## src/rtl/m_uart_tx.sv

```systemverilog
// m_uart_tx: Wishbone UART transmitter (8N1, LSB first) fed by a byte FIFO,
// with a pollable STATUS register and a sticky overflow flag.
module m_uart_tx #(
  parameter int CLKDIV = 286,
  parameter int FIFOLOG2 = 3
) (
  input  logic       CLK_I,
  input  logic       RST_I,
  input  logic       STB_I,
  input  logic       WE_I,
  input  logic       ADR_I,
  input  logic [7:0] DAT_I,
  output logic       ACK_O,
  output logic [7:0] DAT_O,
  output logic       txd
);
  localparam int DEPTH = 1 << FIFOLOG2;
  localparam logic [15:0] BT_MAX = 16'(CLKDIV - 1);
  typedef enum logic [1:0] {IDLE, START, DATA, STOP} state_t;
  state_t state;
  logic [7:0] mem [DEPTH];
  logic [FIFOLOG2-1:0] rp, wp;
  logic [FIFOLOG2:0] count;
  logic ovf;
  logic [15:0] bt;
  logic [2:0] bi;
  logic [7:0] sh;
  logic empty, full, pop, push_req, push, clr;
  logic [31:0] cnt_w;
  logic [3:0] cnt_f;
  assign empty = count == '0;
  assign full = count[FIFOLOG2];
  assign pop = !empty && (state == IDLE || (state == STOP && bt == '0));
  assign push_req = STB_I && WE_I && !ADR_I;
  // a full FIFO still accepts a push on the edge that frees a slot
  assign push = push_req && (!full || pop);
  assign clr = STB_I && WE_I && ADR_I && DAT_I[0];
  assign cnt_w = 32'(count);
  assign cnt_f = cnt_w > 32'd15 ? 4'd15 : cnt_w[3:0];
  assign ACK_O = STB_I;
  assign DAT_O = (STB_I && !WE_I && !ADR_I) ? {cnt_f, ovf, state != IDLE, full, empty} : 8'h00;
  always_ff @(posedge CLK_I)
    if (push) mem[wp] <= DAT_I;
  always_ff @(posedge CLK_I or posedge RST_I)
    if (RST_I) begin
      rp <= '0;
      wp <= '0;
      count <= '0;
      ovf <= 1'b0;
    end else begin
      if (push) wp <= wp + FIFOLOG2'(1);
      if (pop) rp <= rp + FIFOLOG2'(1);
      count <= count + (FIFOLOG2+1)'(push) - (FIFOLOG2+1)'(pop);
      ovf <= clr ? 1'b0 : (push_req && !push) ? 1'b1 : ovf;
    end
  always_ff @(posedge CLK_I or posedge RST_I)
    if (RST_I) begin
      state <= IDLE;
      bt <= '0;
      bi <= '0;
      sh <= '0;
      txd <= 1'b1;
    end else begin
      case (state)
        IDLE:
          if (pop) begin
            sh <= mem[rp];
            txd <= 1'b0;
            bt <= BT_MAX;
            state <= START;
          end else txd <= 1'b1;
        START:
          if (bt != '0) bt <= bt - 16'd1;
          else begin
            txd <= sh[0];
            bi <= '0;
            bt <= BT_MAX;
            state <= DATA;
          end
        DATA:
          if (bt != '0) bt <= bt - 16'd1;
          else begin
            bt <= BT_MAX;
            if (bi == 3'd7) begin
              txd <= 1'b1;
              state <= STOP;
            end else begin
              sh <= sh >> 1;
              txd <= sh[1];
              bi <= bi + 3'd1;
            end
          end
        STOP:
          if (bt != '0) bt <= bt - 16'd1;
          else if (pop) begin
            sh <= mem[rp];
            txd <= 1'b0;
            bt <= BT_MAX;
            state <= START;
          end else state <= IDLE;
        default: state <= IDLE;
      endcase
    end
endmodule

```

## config.mk

```make
export PLATFORM = asap7
export DESIGN_NAME = m_uart_tx
export DESIGN_NICKNAME = d
export VERILOG_FILES = /design/src/rtl/m_uart_tx.sv
export SDC_FILE = /design/constraint.sdc
export NUM_CORES = 1
export LEC_CHECK = 0
export CORE_ASPECT_RATIO = 1.75
export CORE_MARGIN = 2
export CORE_UTILIZATION = 59
export CORNER = BC
export CTS_BUF_LIST = BUFx8_ASAP7_75t_R
export CTS_CLUSTER_SIZE = 14
export DETAILED_ROUTE_END_ITERATION = 16
export DONT_BUFFER_PORTS = 1
export GPL_ROUTABILITY_DRIVEN = 0
export PLACE_DENSITY = 0.91
export SLEW_MARGIN = 20
export SYNTH_ARGS = -nofsm -noshare
export SYNTH_HDL_FRONTEND = slang
export SYNTH_SLANG_ARGS = --single-unit
```

## constraint.sdc

```tcl
# times in ps, capacitances in fF
create_clock -name CLK_I -period 280 [get_ports CLK_I]
set_input_delay 28 -clock CLK_I [delete_from_list [all_inputs] [get_ports CLK_I]]
set_output_delay 28 -clock CLK_I [all_outputs]
set_load 2 [all_outputs]
```

# Word level (Yosys, flattened, before mapping)
# Memory sizes are Yosys's and may differ from the RTL's.
# Index checks and enable logic that the tools add are counted.
# word_totals
reg_bits	41
latchBits	0
mem_bits_rw	64
rom_bits	0
in_bits	13
out_inout_bits	10
word_cells	91
memories	1
# op_classes
add_sub_neg	6
n_mul	0
n_div	0
n_lt_le_gt_ge	1
n_eq_ne	11
n_shift	0
n_mux	33
bitwise_logic	0
reduce_logical	30
# mem_list
memory	words	width	read_ports	rd_clocked_by_memory_dff	write_ports	line	rtl
mem	8	8	1	0	1	21	logic [7:0] mem [DEPTH];
# op_table
operator	count
two-way mux 16 bit	3
one-hot mux 16 bit (3 select lines)	1
two-way mux 8 bit	5
one-hot mux 8 bit (3 select lines)	1
zero test 16 bit	1
nonzero test 16 bit	1
subtractor 16 x 1 -> 16 bit (second input constant)	1
inequality test 2 bit (second input constant)	7
AND reduction 4 bit	3
two-way mux 1 bit	11
logical AND 1 bit	10
two-way mux 2 bit	5
adder 3 x 1 -> 3 bit (second input constant)	3
two-way mux 3 bit	3
one-hot mux 2 bit (4 select lines)	1
one-hot mux 3 bit (2 select lines)	1
nonzero test 2 bit	3
zero test 1 bit	5
AND reduction 5 bit	1
adder 4 x 1 -> 4 bit	1
== test 2 bit (second input constant)	2
> comparator 4 bit (second input constant)	1
zero test 4 bit	1
two-way mux 4 bit	1
8 further kinds	9

# Depth between registers and ports, before layout
# Gate-level depths: netlist of the first run.
# logic_depth
word_depth	10
ltp_mapped	10
mapped_depth_nobuf	8

# Worst setup path after synthesis of the first run
# Ideal clock, no wire load.
# synth_path
kind	register to register
start	reg bt[0]
end	reg count[2]
setup_time_ps	14.7
arrival_ps	257.4
required_time_ps	265.3
slack_ps	8.0
stages_incl_launch_ff	10
n_path_buf	1
period_less_slack_ps	272.0
path_cell_list	DFFASRHQNx1 > AND5x2 > AND4x2 > BUFx6f > AOI21x1 > OR3x1 > AND2x2 > FAx1 > XNOR2x2 > XNOR2x2
# synth_via
elab_chain_cells	8
# synth_rtl
element	line	rtl
start, declared	25	logic [15:0] bt;
start signal, assigned	73	if (bt != '0) bt <= bt - 16'd1;
start signal, assigned	81	if (bt != '0) bt <= bt - 16'd1;
start signal, assigned	94	if (bt != '0) bt <= bt - 16'd1;
zero test 16 bit *	33	assign pop = !empty && (state == IDLE || (state == STOP && bt == '0));
logical AND 1 bit *	33	
logical OR 1 bit *	33	
logical AND 1 bit *	33	
logical OR 1 bit	36	assign push = push_req && (!full || pop);
logical AND 1 bit	36	
adder 4 x 1 -> 4 bit	53	count <= count + (FIFOLOG2+1)'(push) - (FIFOLOG2+1)'(pop);
subtractor 4 x 1 -> 4 bit *	53	
end signal, assigned	53	
end, declared	23	logic [FIFOLOG2:0] count;
# Every way passes the cells marked *; elsewhere a longest branch is shown, timed or not.
# A chain may end at the register's enable or synchronous reset.

# Worst setup path in the final report of the first run
# layout_path
start	reg bt[2]
end	reg count[2]
# The elaborated chain is that of the path after synthesis.

==> results of run 1 <==
[cells by family after synthesis]
group / count (synthesis)
AO/OA/AOI/OAI: 231
XOR/XNOR: 9
adder cells (fa/ha/maj): 1
buffers and inverters: 112
flip-flops: 105
other: 1
AND/OR/NAND/NOR: 162
[cell type report]
class,count,area (sq um)
clock buffer,9,1.57
clock inverter,6,1.50
fill,614,49.5
inverter,67,2.95
multi-input combinational,403,42.4
sequential,105,34.2
tap,116,3.38
tie,41,1.79
timing repair buffer,35,3.09
[power by group]
part / leakage (nW) / total (mW) / internal [mW] / switching, mW
sequential: 12.7 / 0.519 / 0.509 / 0.00940
combinational: 43.5 / 0.0510 / 0.0205 / 0.0305
clock: 1.97 / 0.390 / 0.167 / 0.223
[cells in the mapped netlist, drive strengths merged]
library cell | count | area share, %
NOR3 | 1 | 0.19
OR3 | 33 | 3.4
TIEHI | 1 | 0.052
OAI21 | 5 | 0.69
NAND2 | 43 | 4.4
AO21 | 82 | 8.6
AOI22 | 2 | 0.34
AOI21 | 77 | 11
AND3 | 32 | 3.3
NOR2 | 14 | 1.5
OR2 | 2 | 0.24
OR4 | 3 | 0.38
AO32 | 3 | 0.41
AND5 | 2 | 0.48
AND4 | 13 | 1.6
DFFHQN | 64 | 22
OA211 | 36 | 5.0
XOR2 | 3 | 0.57
AO211 | 1 | 0.28
OAI22 | 5 | 0.86
FA | 1 | 0.24
OA21 | 10 | 1.2
AO221 | 2 | 0.34
BUF | 45 | 5.9
AND2 | 19 | 2.2
AO31 | 1 | 0.28
XNOR2 | 6 | 1.2
OA31 | 7 | 1.8
DFFASRHQN | 41 | 18
INV | 67 | 3.5
[layer usage]
| metal | up-vias | routed length (microns) |
|---|---|---|
| M7 | - | 0 |
| M6 | 0 | 0 |
| M5 | 0 | 46 |
| M4 | 39 | 122 |
| M3 | 326 | 965 |
| M2 | 3215 | 471 |
| M1 | 2184 | - |
[per-stage QoR]
step,util (%),hold slack (ps),power (mW)
6_report,64.8,6.89,0.960
5_1_grt,64.8,5.29,0.978
4_1_cts,64.8,6.61,0.960
3_5_place_dp,62.1,32.5,0.579
3_3_place_gp,62.1,32.4,0.578
2_1_floorplan,-,31.6,0.576
[worst reg2reg max path, stage delays in order, from the launching register on]
cell	delay, ps
DFFASRHQNx1	54
AND5x2	41
AND4x2	39
AOI21x1	14
OR3x1	24
AND2x2	17
FAx1	17
XNOR2x2	28
XNOR2x2	20
[sequential cells by signal, indices dropped and copies added, names as in the netlist]
name,flops
sh,8
wp,3
txd,1
bi,3
rp,3
bt,16
state,2
ovf,1
mem,64
count,4
[worst paths after layout]
kind	start	end	slack [ps]	cells after the start
setup / recovery	bt[2]$_DFF_PP0_	count[2]$_DFF_PP0_	15	8
hold / removal	RST_I	count[1]$_DFF_PP0_	7	1
setup reg to reg	bt[2]$_DFF_PP0_	count[2]$_DFF_PP0_	15	8
hold reg to reg	bt[15]$_DFF_PP0_	bt[15]$_DFF_PP0_	40	1
max in group asynchronous	RST_I	bt[8]$_DFF_PP0_	198	2
min in group CLK_I	DAT_I[7]	mem[7][7]$_DFFE_PP_	8	2
[what timing repair did]
| item | in CTS | in global routing |
|---|---|---|
| hold buffers | 10 | 0 |
| gates resized for setup | 0 | 0 |
| endpoints found under the hold margin | 65 | 0 |
[cell usage in the layout (no fill, tap or decap), types with 7 or more instances in the layout]
cell type	Yosys	final
AOI21x1	77	77
AO21x1	75	75
INVx1	66	66
DFFHQNx1	64	64
NAND2x1	43	43
DFFASRHQNx1	41	41
TIEHIx1	1	41
OA211x2	36	36
AND3x1	32	32
OR3x1	32	32
BUFx3	5	22
AND2x2	16	16
NOR2x1	13	13
AND4x1	11	11
OA21x2	10	10
BUFx2	25	10
BUFx8	0	9
OA31x2	7	7
AO21x2	7	7
==> reports/metrics.yaml, run 1 <==
fmax_mhz: 3780
setup_slack_ps: 15.3
clkTransAtPathRegs_ps: 17
dp_hpwl_microns: 1210
fin_crit_sh_pct: 94.6
start_util_pct: 60.3
grt_start_max_net_pins: 63
required_ps: 312
vdd_ir_drop_max_mv: 4.23
grt_util_m2_pct: 13.4
drt_wl_total_microns: 1610
final_area_sq_um: 90.9
cts.htree.levels: 3
grt_pass1_vias: 5308
grt.busiest_layer: "M3"
path_class: "reg2reg"
vias: 5764
cp_slowest_cell: "DFFASRHQNx1"
avgSynthCellArea_sq_um: 0.136
synth_area_sq_um: 84.6
finalSetupViolations: 0
final_cell_count_no_fill: 782
die_w_microns: 13.1
grtUsagem3_pct: 18.7
core.rowCount: 58
power_density_nw_per_um2: 10600
area_growth_pct: 7.44
finalSetupTns_ps: 0
crit_family: "simple AND/OR/NAND/NOR gates"
startpoint_type: "flip-flop"
grt_usage_pct: 7.57
hold_violations: 0
wl_per_cell_microns: 2.05
cts_buffers: 9
io_buffers: 0
synth_cells: 621
clock_skew_ps: 3.66
seq_area_frac_synth_pct: 40.4
grt_first_pass_wirelength_microns: 2560
dp_cells: 757
synth_seq_cells: 105
run_status: "completed"
dpl-instance-area_sq_um: 87.1
clkLatencyLatePin_ps: 43
synth_xor_area_share_pct: 1.74
hold_path.class: "in2async"
maxSlewViolCount: 0
critPathArrivalTime_ps: 296
worstMarginPinSlew_ps: 157
die_h_microns: 19.8
synth.distinct_cells: 44
synth-compound-area-share_pct: 30.4
grt_util_m4_pct: 1.77
cts_tree: "built"
leakage_nw: 58.2
cp_max_fo: 8
cpPeakStageDelay_ps: 54
cp-end-kind: "flip-flop"
relSlewSlack_pct: 50.9
layout.nets: 676
viasPerCell: 7.37
design.die.area_sq_um: 259
core_sq_um: 140
numClockSinks: 105
synthAdderAreaFrac_pct: 0.241
drc: 0
cts_buffer_depth: 2
io_pins: 23
rsz0062_at_grt: "no"
post-cts-setup-buffers: 0
diodes: 0
cts-root-buf: "BUFx8"
crit_top_cell: "XNOR2x2"
maxCapViolCount: 0
grt_overflow_total: 0
postRouteAntennaNets: 0
yosys_warnings: 1
critical_path.cell_chain: "AND5x2 > AND4x2 > AOI21x1 > OR3x1 > AND2x2 > FAx1 > XNOR2x2 > XNOR2x2"
post-route-min-period_ps: 265
drive_above_1_share_pct: 22.1
synth_comb_area_leader: "compound AO/OA/AOI/OAI gates"
drt_first_pass_iters: 4
first_iter_violations: 192
synth-simple-area-share_pct: 17.8
place_ws_ps: 18.3
worst-path-buf-inv: 0
(Power assumes the default switching activity.)
==> inputs of run 2 (changes only) <==
--- a/config.mk
+++ b/config.mk
@@ -15,6 +15,7 @@
 export DONT_BUFFER_PORTS = 1
 export GPL_ROUTABILITY_DRIVEN = 0
 export PLACE_DENSITY = 0.91
+export SETUP_SLACK_MARGIN = 50.0
 export SLEW_MARGIN = 20
 export SYNTH_ARGS = -nofsm -noshare
 export SYNTH_HDL_FRONTEND = slang
==> run 2 against run 1 <==
Critical path depth unchanged. Setup slack better by 24 ps. Global-route usage up 0.37 points. Sequential power down 1%. Register-to-register slack better by 24 ps. Power up 0.94%. Wire length up 10%. Highest routed layer is now M7.
==> reports/metrics.yaml, run 2 (synthesis results as in run 1) <==
run_status: "completed"
startpoint_type: "flip-flop"
fin_crit_sh_pct: 85.8  # -8.7 points
required_ps: 310  # about the same
multiInputGateArea_sq_um: 42.8  # +0.96%
grt_usage_pct: 7.94  # +0.37 points
maxSlewViolCount: 0  # unchanged
cts_tree: "built"
largest_reg_flops: 64  # unchanged
cts_buffer_depth: 2  # unchanged
postRouteAntennaNets: 0  # unchanged
io_pins: 23  # unchanged
grt_overflow_total: 0  # unchanged
die_h_microns: 19.8  # unchanged
layout.nets: 701  # +3.7%
numClockSinks: 105  # unchanged
place_ws_ps: 20.8  # +2.51 ps
nFillCells: 578  # -5.9%
final_common_cell: "AOI21x1"
area_growth_pct: 11.9
critPathArrivalTime_ps: 270  # -26 ps
hold_violations: 0  # unchanged
path_class: "reg2reg"
io_buffers: 0  # unchanged
final_area_sq_um: 94.7  # +4.1%
grt_start_max_net_pins: 63  # unchanged
drive_above_1_share_pct: 25.0  # +2.9 points
cts.htree.levels: 3  # unchanged
mostFrequentLayoutCells: "77 x AOI21x1, 75 x AO21x1, 67 x INVx1, 64 x DFFHQNx1, 43 x NAND2x1"
start_util_pct: 60.3  # unchanged
clkTransAtPathRegs_ps: 19  # +2 ps
design.die.area_sq_um: 259  # unchanged
setup_slack_ps: 39.7  # +24.5 ps
rsz0062_at_grt: "yes"
core_sq_um: 140  # unchanged
hold_path.class: "in2reg"
viasPerCell: 7.49  # +1.7%
dp_hpwl_microns: 1230  # +1.4%
first_iter_violations: 160  # -17%
maxCapViolCount: 0  # unchanged
cts_buffers: 9  # unchanged
clock_skew_ps: 3.84  # +0.178 ps
drt_wl_total_microns: 1770  # +10%
cts-root-buf: "BUFx8"
wl_per_cell_microns: 2.19  # +6.8%
diodes: 0  # unchanged
power_density_nw_per_um2: 10200  # -3.1%
post-route-min-period_ps: 240  # -24.5 ps
drc: 0  # unchanged
die_w_microns: 13.1  # unchanged
cp_max_fo: 4  # -4
worstMarginPinSlew_ps: 120  # -37.5 ps
vias: 6054  # +5.0%
clkLatencyLatePin_ps: 43  # about the same
leakage_nw: 63.8  # +9.7%
vdd_ir_drop_max_mv: 3.84  # -9.2%
top_regs: "mem x64, bt x16, sh x8"
finalSetupViolations: 0  # unchanged
cp-end-kind: "flip-flop"
largest_register: "mem"
grt_first_pass_wirelength_microns: 2660  # +4.0%
register_area_sq_um: 34.2  # unchanged
fmax_mhz: 4160  # +10%
core.rowCount: 58  # unchanged
drt_first_pass_iters: 4  # unchanged
relSlewSlack_pct: 62.6  # +12 points
dpl-instance-area_sq_um: 87.0  # -0.10%
finalSetupTns_ps: 0  # unchanged
grt_pass1_vias: 5646  # +6.4%
## run 2: cell count changes in the layout (fill, tap and decap cells not counted), moves of 2 or more
cell,before,now
BUFx3,22,35
BUFx12f,0,7
AND2x2,16,10
AND2x4,3,9
BUFx4f,0,3
CKINVDCx5p33,3,1
INVx5,1,3
## run 2: metrics by stage
stage	instances	hold WS [ps]	power [mW]	utilization [%]
final	808	6.97	0.969	67.4
after floorplan	661	31.6	0.576	-
after global placement	754	32.6	0.577	62.0
after CTS	795	7.29	0.968	65.7
after global routing	808	6.13	0.988	67.4
after detailed placement	754	32.8	0.578	62.0
## run 2: per-layer routing
metal | wire length (microns) | global-route usage [%] | vias up
M5 | 69 | 2.87 | 2
M7 | 9 | 0.373 | -
M4 | 150 | 2.03 | 74
M3 | 1050 | 18.9 | 423
M1 | - | - | 2235
M2 | 496 | 14.0 | 3318
M6 | 0 | 0 | 2
## run 2: final cells by class
type	count	share of cell area, %
Multi-Input combinational cell	403	45.2
Sequential cell	105	36.1
Timing Repair Buffer	60	6.96
Tap cell	116	3.57
Inverter	67	3.11
Tie cell	41	1.89
Clock buffer	9	1.66
Clock inverter	7	1.42
## run 2: path summary, 6_finish.rpt
path,startpoint,to,slack (ps),cells past startpoint
setup / recovery,bt[14]$_DFF_PP0_,count[2]$_DFF_PP0_,40,8
hold / removal,DAT_I[7],mem[3][7]$_DFFE_PP_,7,2
setup reg to reg,bt[14]$_DFF_PP0_,count[2]$_DFF_PP0_,40,8
hold reg to reg,ovf$_DFFE_PP0P_,ovf$_DFFE_PP0P_,42,1
max in group asynchronous,RST_I,txd$_DFFE_PP1P_,194,3
min in group asynchronous,RST_I,rp[1]$_DFFE_PP0P_,11,2
## run 2: timing repair
item	in CTS	in global routing
setup endpoints to repair	68	64
resized for setup	5	22
hold buffers	11	0
pin swaps	2	4
setup buffers	14	7
cloned	0	6
hold endpoints to repair	77	0
## run 2: worst max-delay path, stage by stage (launching register included)
cell and delay [ps]:
DFFASRHQNx1 50, AND4x2 29, AND4x2 32, AO211x2 26, AO21x1 16, AND2x2 16
FAx1 13, XNOR2x2 24, XNOR2x2 20
## run 2: report_power, final
part	internal, mW	total [mW]	switching (mW)
sequential	0.509	0.514	0.00524
combinational	0.0250	0.0613	0.0362
clock	0.168	0.394	0.225
==> inputs of run 3 (changes only) <==
--- a/config.mk
+++ b/config.mk
@@ -7,14 +7,14 @@
 export LEC_CHECK = 0
 export CORE_ASPECT_RATIO = 1.75
 export CORE_MARGIN = 2
-export CORE_UTILIZATION = 59
+export CORE_UTILIZATION = 40
 export CORNER = BC
 export CTS_BUF_LIST = BUFx8_ASAP7_75t_R
 export CTS_CLUSTER_SIZE = 14
 export DETAILED_ROUTE_END_ITERATION = 16
 export DONT_BUFFER_PORTS = 1
 export GPL_ROUTABILITY_DRIVEN = 0
-export PLACE_DENSITY = 0.91
+export PLACE_DENSITY = 0.7
 export SETUP_SLACK_MARGIN = 50.0
 export SLEW_MARGIN = 20
 export SYNTH_ARGS = -nofsm -noshare
==> run 3 against run 2 <==
Highest routed layer is now M5. Critical path depth unchanged. Critical endpoint unchanged. Cell area grew 0.74%. Via count decreased by 4.7%. Setup slack worse by 3.7 ps.
==> reports/metrics.yaml, run 3 (synthesis results as in run 1) <==
holdWs_ps: 6.66  # -0.315 ps
cts_tree: "built"
cp_max_fo: 5  # +1
whs_path_depth: 3  # +1
run_status: "completed"
power_density_nw_per_um2: 9940  # -2.9%
path_class: "reg2reg"
fin_crit_sh_pct: 87.1  # +1.3 points
cp_slowest_cell: "DFFASRHQNx1"
finalSetupViolations: 0  # unchanged
maxSlewViolCount: 0  # unchanged
final_common_cell: "AOI21x1"
reg2reg_depth: 8  # unchanged
nFillCells: 969  # +68%
postRouteAntennaNets: 0  # unchanged
post-route-min-period_ps: 244  # +3.71 ps
critPathCapture: "count[2]$_DFF_PP0_"
diodes: 0  # unchanged
design.die.area_sq_um: 348  # +35%
mostFrequentLayoutCells: "77 x AOI21x1, 75 x AO21x1, 67 x INVx1, 64 x DFFHQNx1, 43 x NAND2x1"
p_int_mw: 0.707  # +0.72%
seq_power_share_pct: 54.3  # +1.2 points
grt_pass1_vias: 5358  # -5.1%
crit_family: "simple AND/OR/NAND/NOR gates"
sw_frac_of_total_pct: 25.4  # -2.1 points
grt_first_pass_wirelength_microns: 2680  # +0.75%
cts-root-buf: "BUFx8"
largest_register: "mem"
p_total_mw: 0.948  # -2.2%
highest_layer: "M5"
viasPerCell: 6.85  # -8.6%
core_sq_um: 206  # +47%
leakage_nw: 63.9  # +0.23%
worst-path-buf-inv: 0  # unchanged
area_growth_pct: 12.7
cts_buffer_depth: 2  # unchanged
required_ps: 311  # about the same
clkTransAtPathRegs_ps: 18  # -2 ps
final_cell_count_no_fill: 842  # +4.2%
die_h_microns: 23.2  # +17%
dpl-instance-area_sq_um: 88.1  # +1.3%
final_area_sq_um: 95.4  # +0.74%
fmax_mhz: 4100  # -1.5%
top_regs: "mem x64, bt x16, sh x8"
critical_path.cell_chain: "AND4x2 > AND4x2 > AOI21x1 > OR3x1 > AND2x2 > FAx1 > XNOR2x2 > XNOR2x2"
drc: 0  # unchanged
dp_hpwl_microns: 1280  # +4.2%
largest_reg_flops: 64  # unchanged
hold_path.class: "in2reg"
power_switching_mw: 0.241  # -9.8%
setup_slack_ps: 36.0  # -3.71 ps
p_clk_share_pct: 39.2  # -1.4 points
die_w_microns: 15.0  # +15%
hold_violations: 0  # unchanged
clkLatencyLatePin_ps: 44  # about the same
ff2ff_setup_slack_ps: 36  # -4 ps
first_iter_violations: 120  # -25%
grt_overflow_total: 0  # unchanged
dp_cells: 784  # +4.0%
r2r_start: "bt[14]$_DFF_PP0_"
core.rowCount: 70  # +21%
cp-end-kind: "flip-flop"
start_util_pct: 41.0  # -19 points
io_buffers: 0  # unchanged
finalSetupTns_ps: 0  # unchanged
combPwrFrac_pct: 6.5  # +0.2 points
startpoint: "bt[14]$_DFF_PP0_"
io_pins: 23  # unchanged
clock_skew_ps: 4.03  # +0.192 ps
grt_usage_pct: 5.89  # -2.1 points
routed-wl-m3_microns: 1030  # -1.2%
startpoint_type: "flip-flop"
numClockSinks: 105  # unchanged
layout.nets: 711  # +1.4%
finish.utilization_pct: 46.3  # -21 points
place_ws_ps: 17.4  # -3.43 ps
wl_m2_microns: 566  # +14%
cts_buffers: 9  # unchanged
vdd_ir_drop_max_mv: 4.65  # +21%
grt_start_max_net_pins: 63  # unchanged
relSlewSlack_pct: 54.0  # -8.6 points
worstMarginPinSlew_ps: 147  # +27.4 ps
cts.htree.levels: 3  # unchanged
vias: 5767  # -4.7%
route.m4.wl_microns: 98  # -35%
critPathArrivalTime_ps: 275  # +4 ps
rsz0062_at_grt: "yes"
cpPeakStageDelay_ps: 52  # +2 ps
drt_wl_total_microns: 1730  # -2.6%
drive_above_1_share_pct: 26.1  # +1.1 points
rr_endpoint: "count[2]$_DFF_PP0_"
worst-path-stages: 8  # unchanged
drt_first_pass_iters: 3  # -1
wl_per_cell_microns: 2.05  # -6.5%
maxCapViolCount: 0  # unchanged
==> run 3: cell types whose count changed in the layout (fill, tap and decap cells not counted), moves of 2 or more <==
cell     previous run  this run
BUFx6f              3        12
BUFx3              35        42
BUFx12f             7         3
INVx5               3         0
AND2x2             10        12
AND2x4              9         7
BUFx4f              3         1
INVx2               1         3
==> run 3: area by class of cell <==
type	count	area, sq um	share of cell area [%]
clock inverters	6	0.642	0.673
repair buffers	70	7.23	7.58
flip-flops and latches	105	34.2	35.9
well taps	140	4.08	4.28
multi-input cells	403	42.7	44.8
tie cells	41	1.79	1.88
clock buffers	10	1.75	1.83
inverters	67	2.95	3.09
==> run 3: layer usage <==
metal / vias to the layer above / GRT usage, %
M7: - / 0
M1: 2255 / -
M2: 3277 / 11.0
M4: 25 / 1.24
M3: 210 / 14.4
M5: 0 / 1.35
M6: 0 / 0
==> run 3: worst reg2reg max path, delay by kind of cell, from the launching register on <==
kind | cells | stage delay, ps
AND/OR/NAND/NOR | 4 | 101
flip-flops | 1 | 52
XOR/XNOR | 2 | 49
adder cells (fa/ha/maj) | 1 | 17
AO/OA/AOI/OAI | 1 | 12
==> run 3: worst min path at each step <==
stage | startpoint | to | slack [ps]
after floorplan | DAT_I[1] | mem[1][1]$_DFFE_PP_ | 32
after global placement | DAT_I[1] | mem[5][1]$_DFFE_PP_ | 33
after detailed placement | DAT_I[6] | mem[4][6]$_DFFE_PP_ | 33
after CTS | ADR_I | ovf$_DFFE_PP0P_ | 7
after global routing | ADR_I | ovf$_DFFE_PP0P_ | 6
final | ADR_I | ovf$_DFFE_PP0P_ | 7
==> run 3: power by group through the flow <==
stage | Combinational [mW] | Clock [mW] | Sequential [mW]
global route | 0.0649 | 0.391 | 0.515
floorplan | 0.0408 | 0 | 0.535
detailed placement | 0.0431 | 0 | 0.536
CTS | 0.0620 | 0.374 | 0.516
global placement | 0.0423 | 0 | 0.536
finish | 0.0616 | 0.371 | 0.515
==> run 3: what timing repair did <==
item,in CTS,in global routing
setup buffers,16,13
pin swaps,2,5
hold endpoints to repair,65,0
endpoints found under the setup margin,71,74
cloned,0,2
resized for setup,5,12
hold buffers,11,0
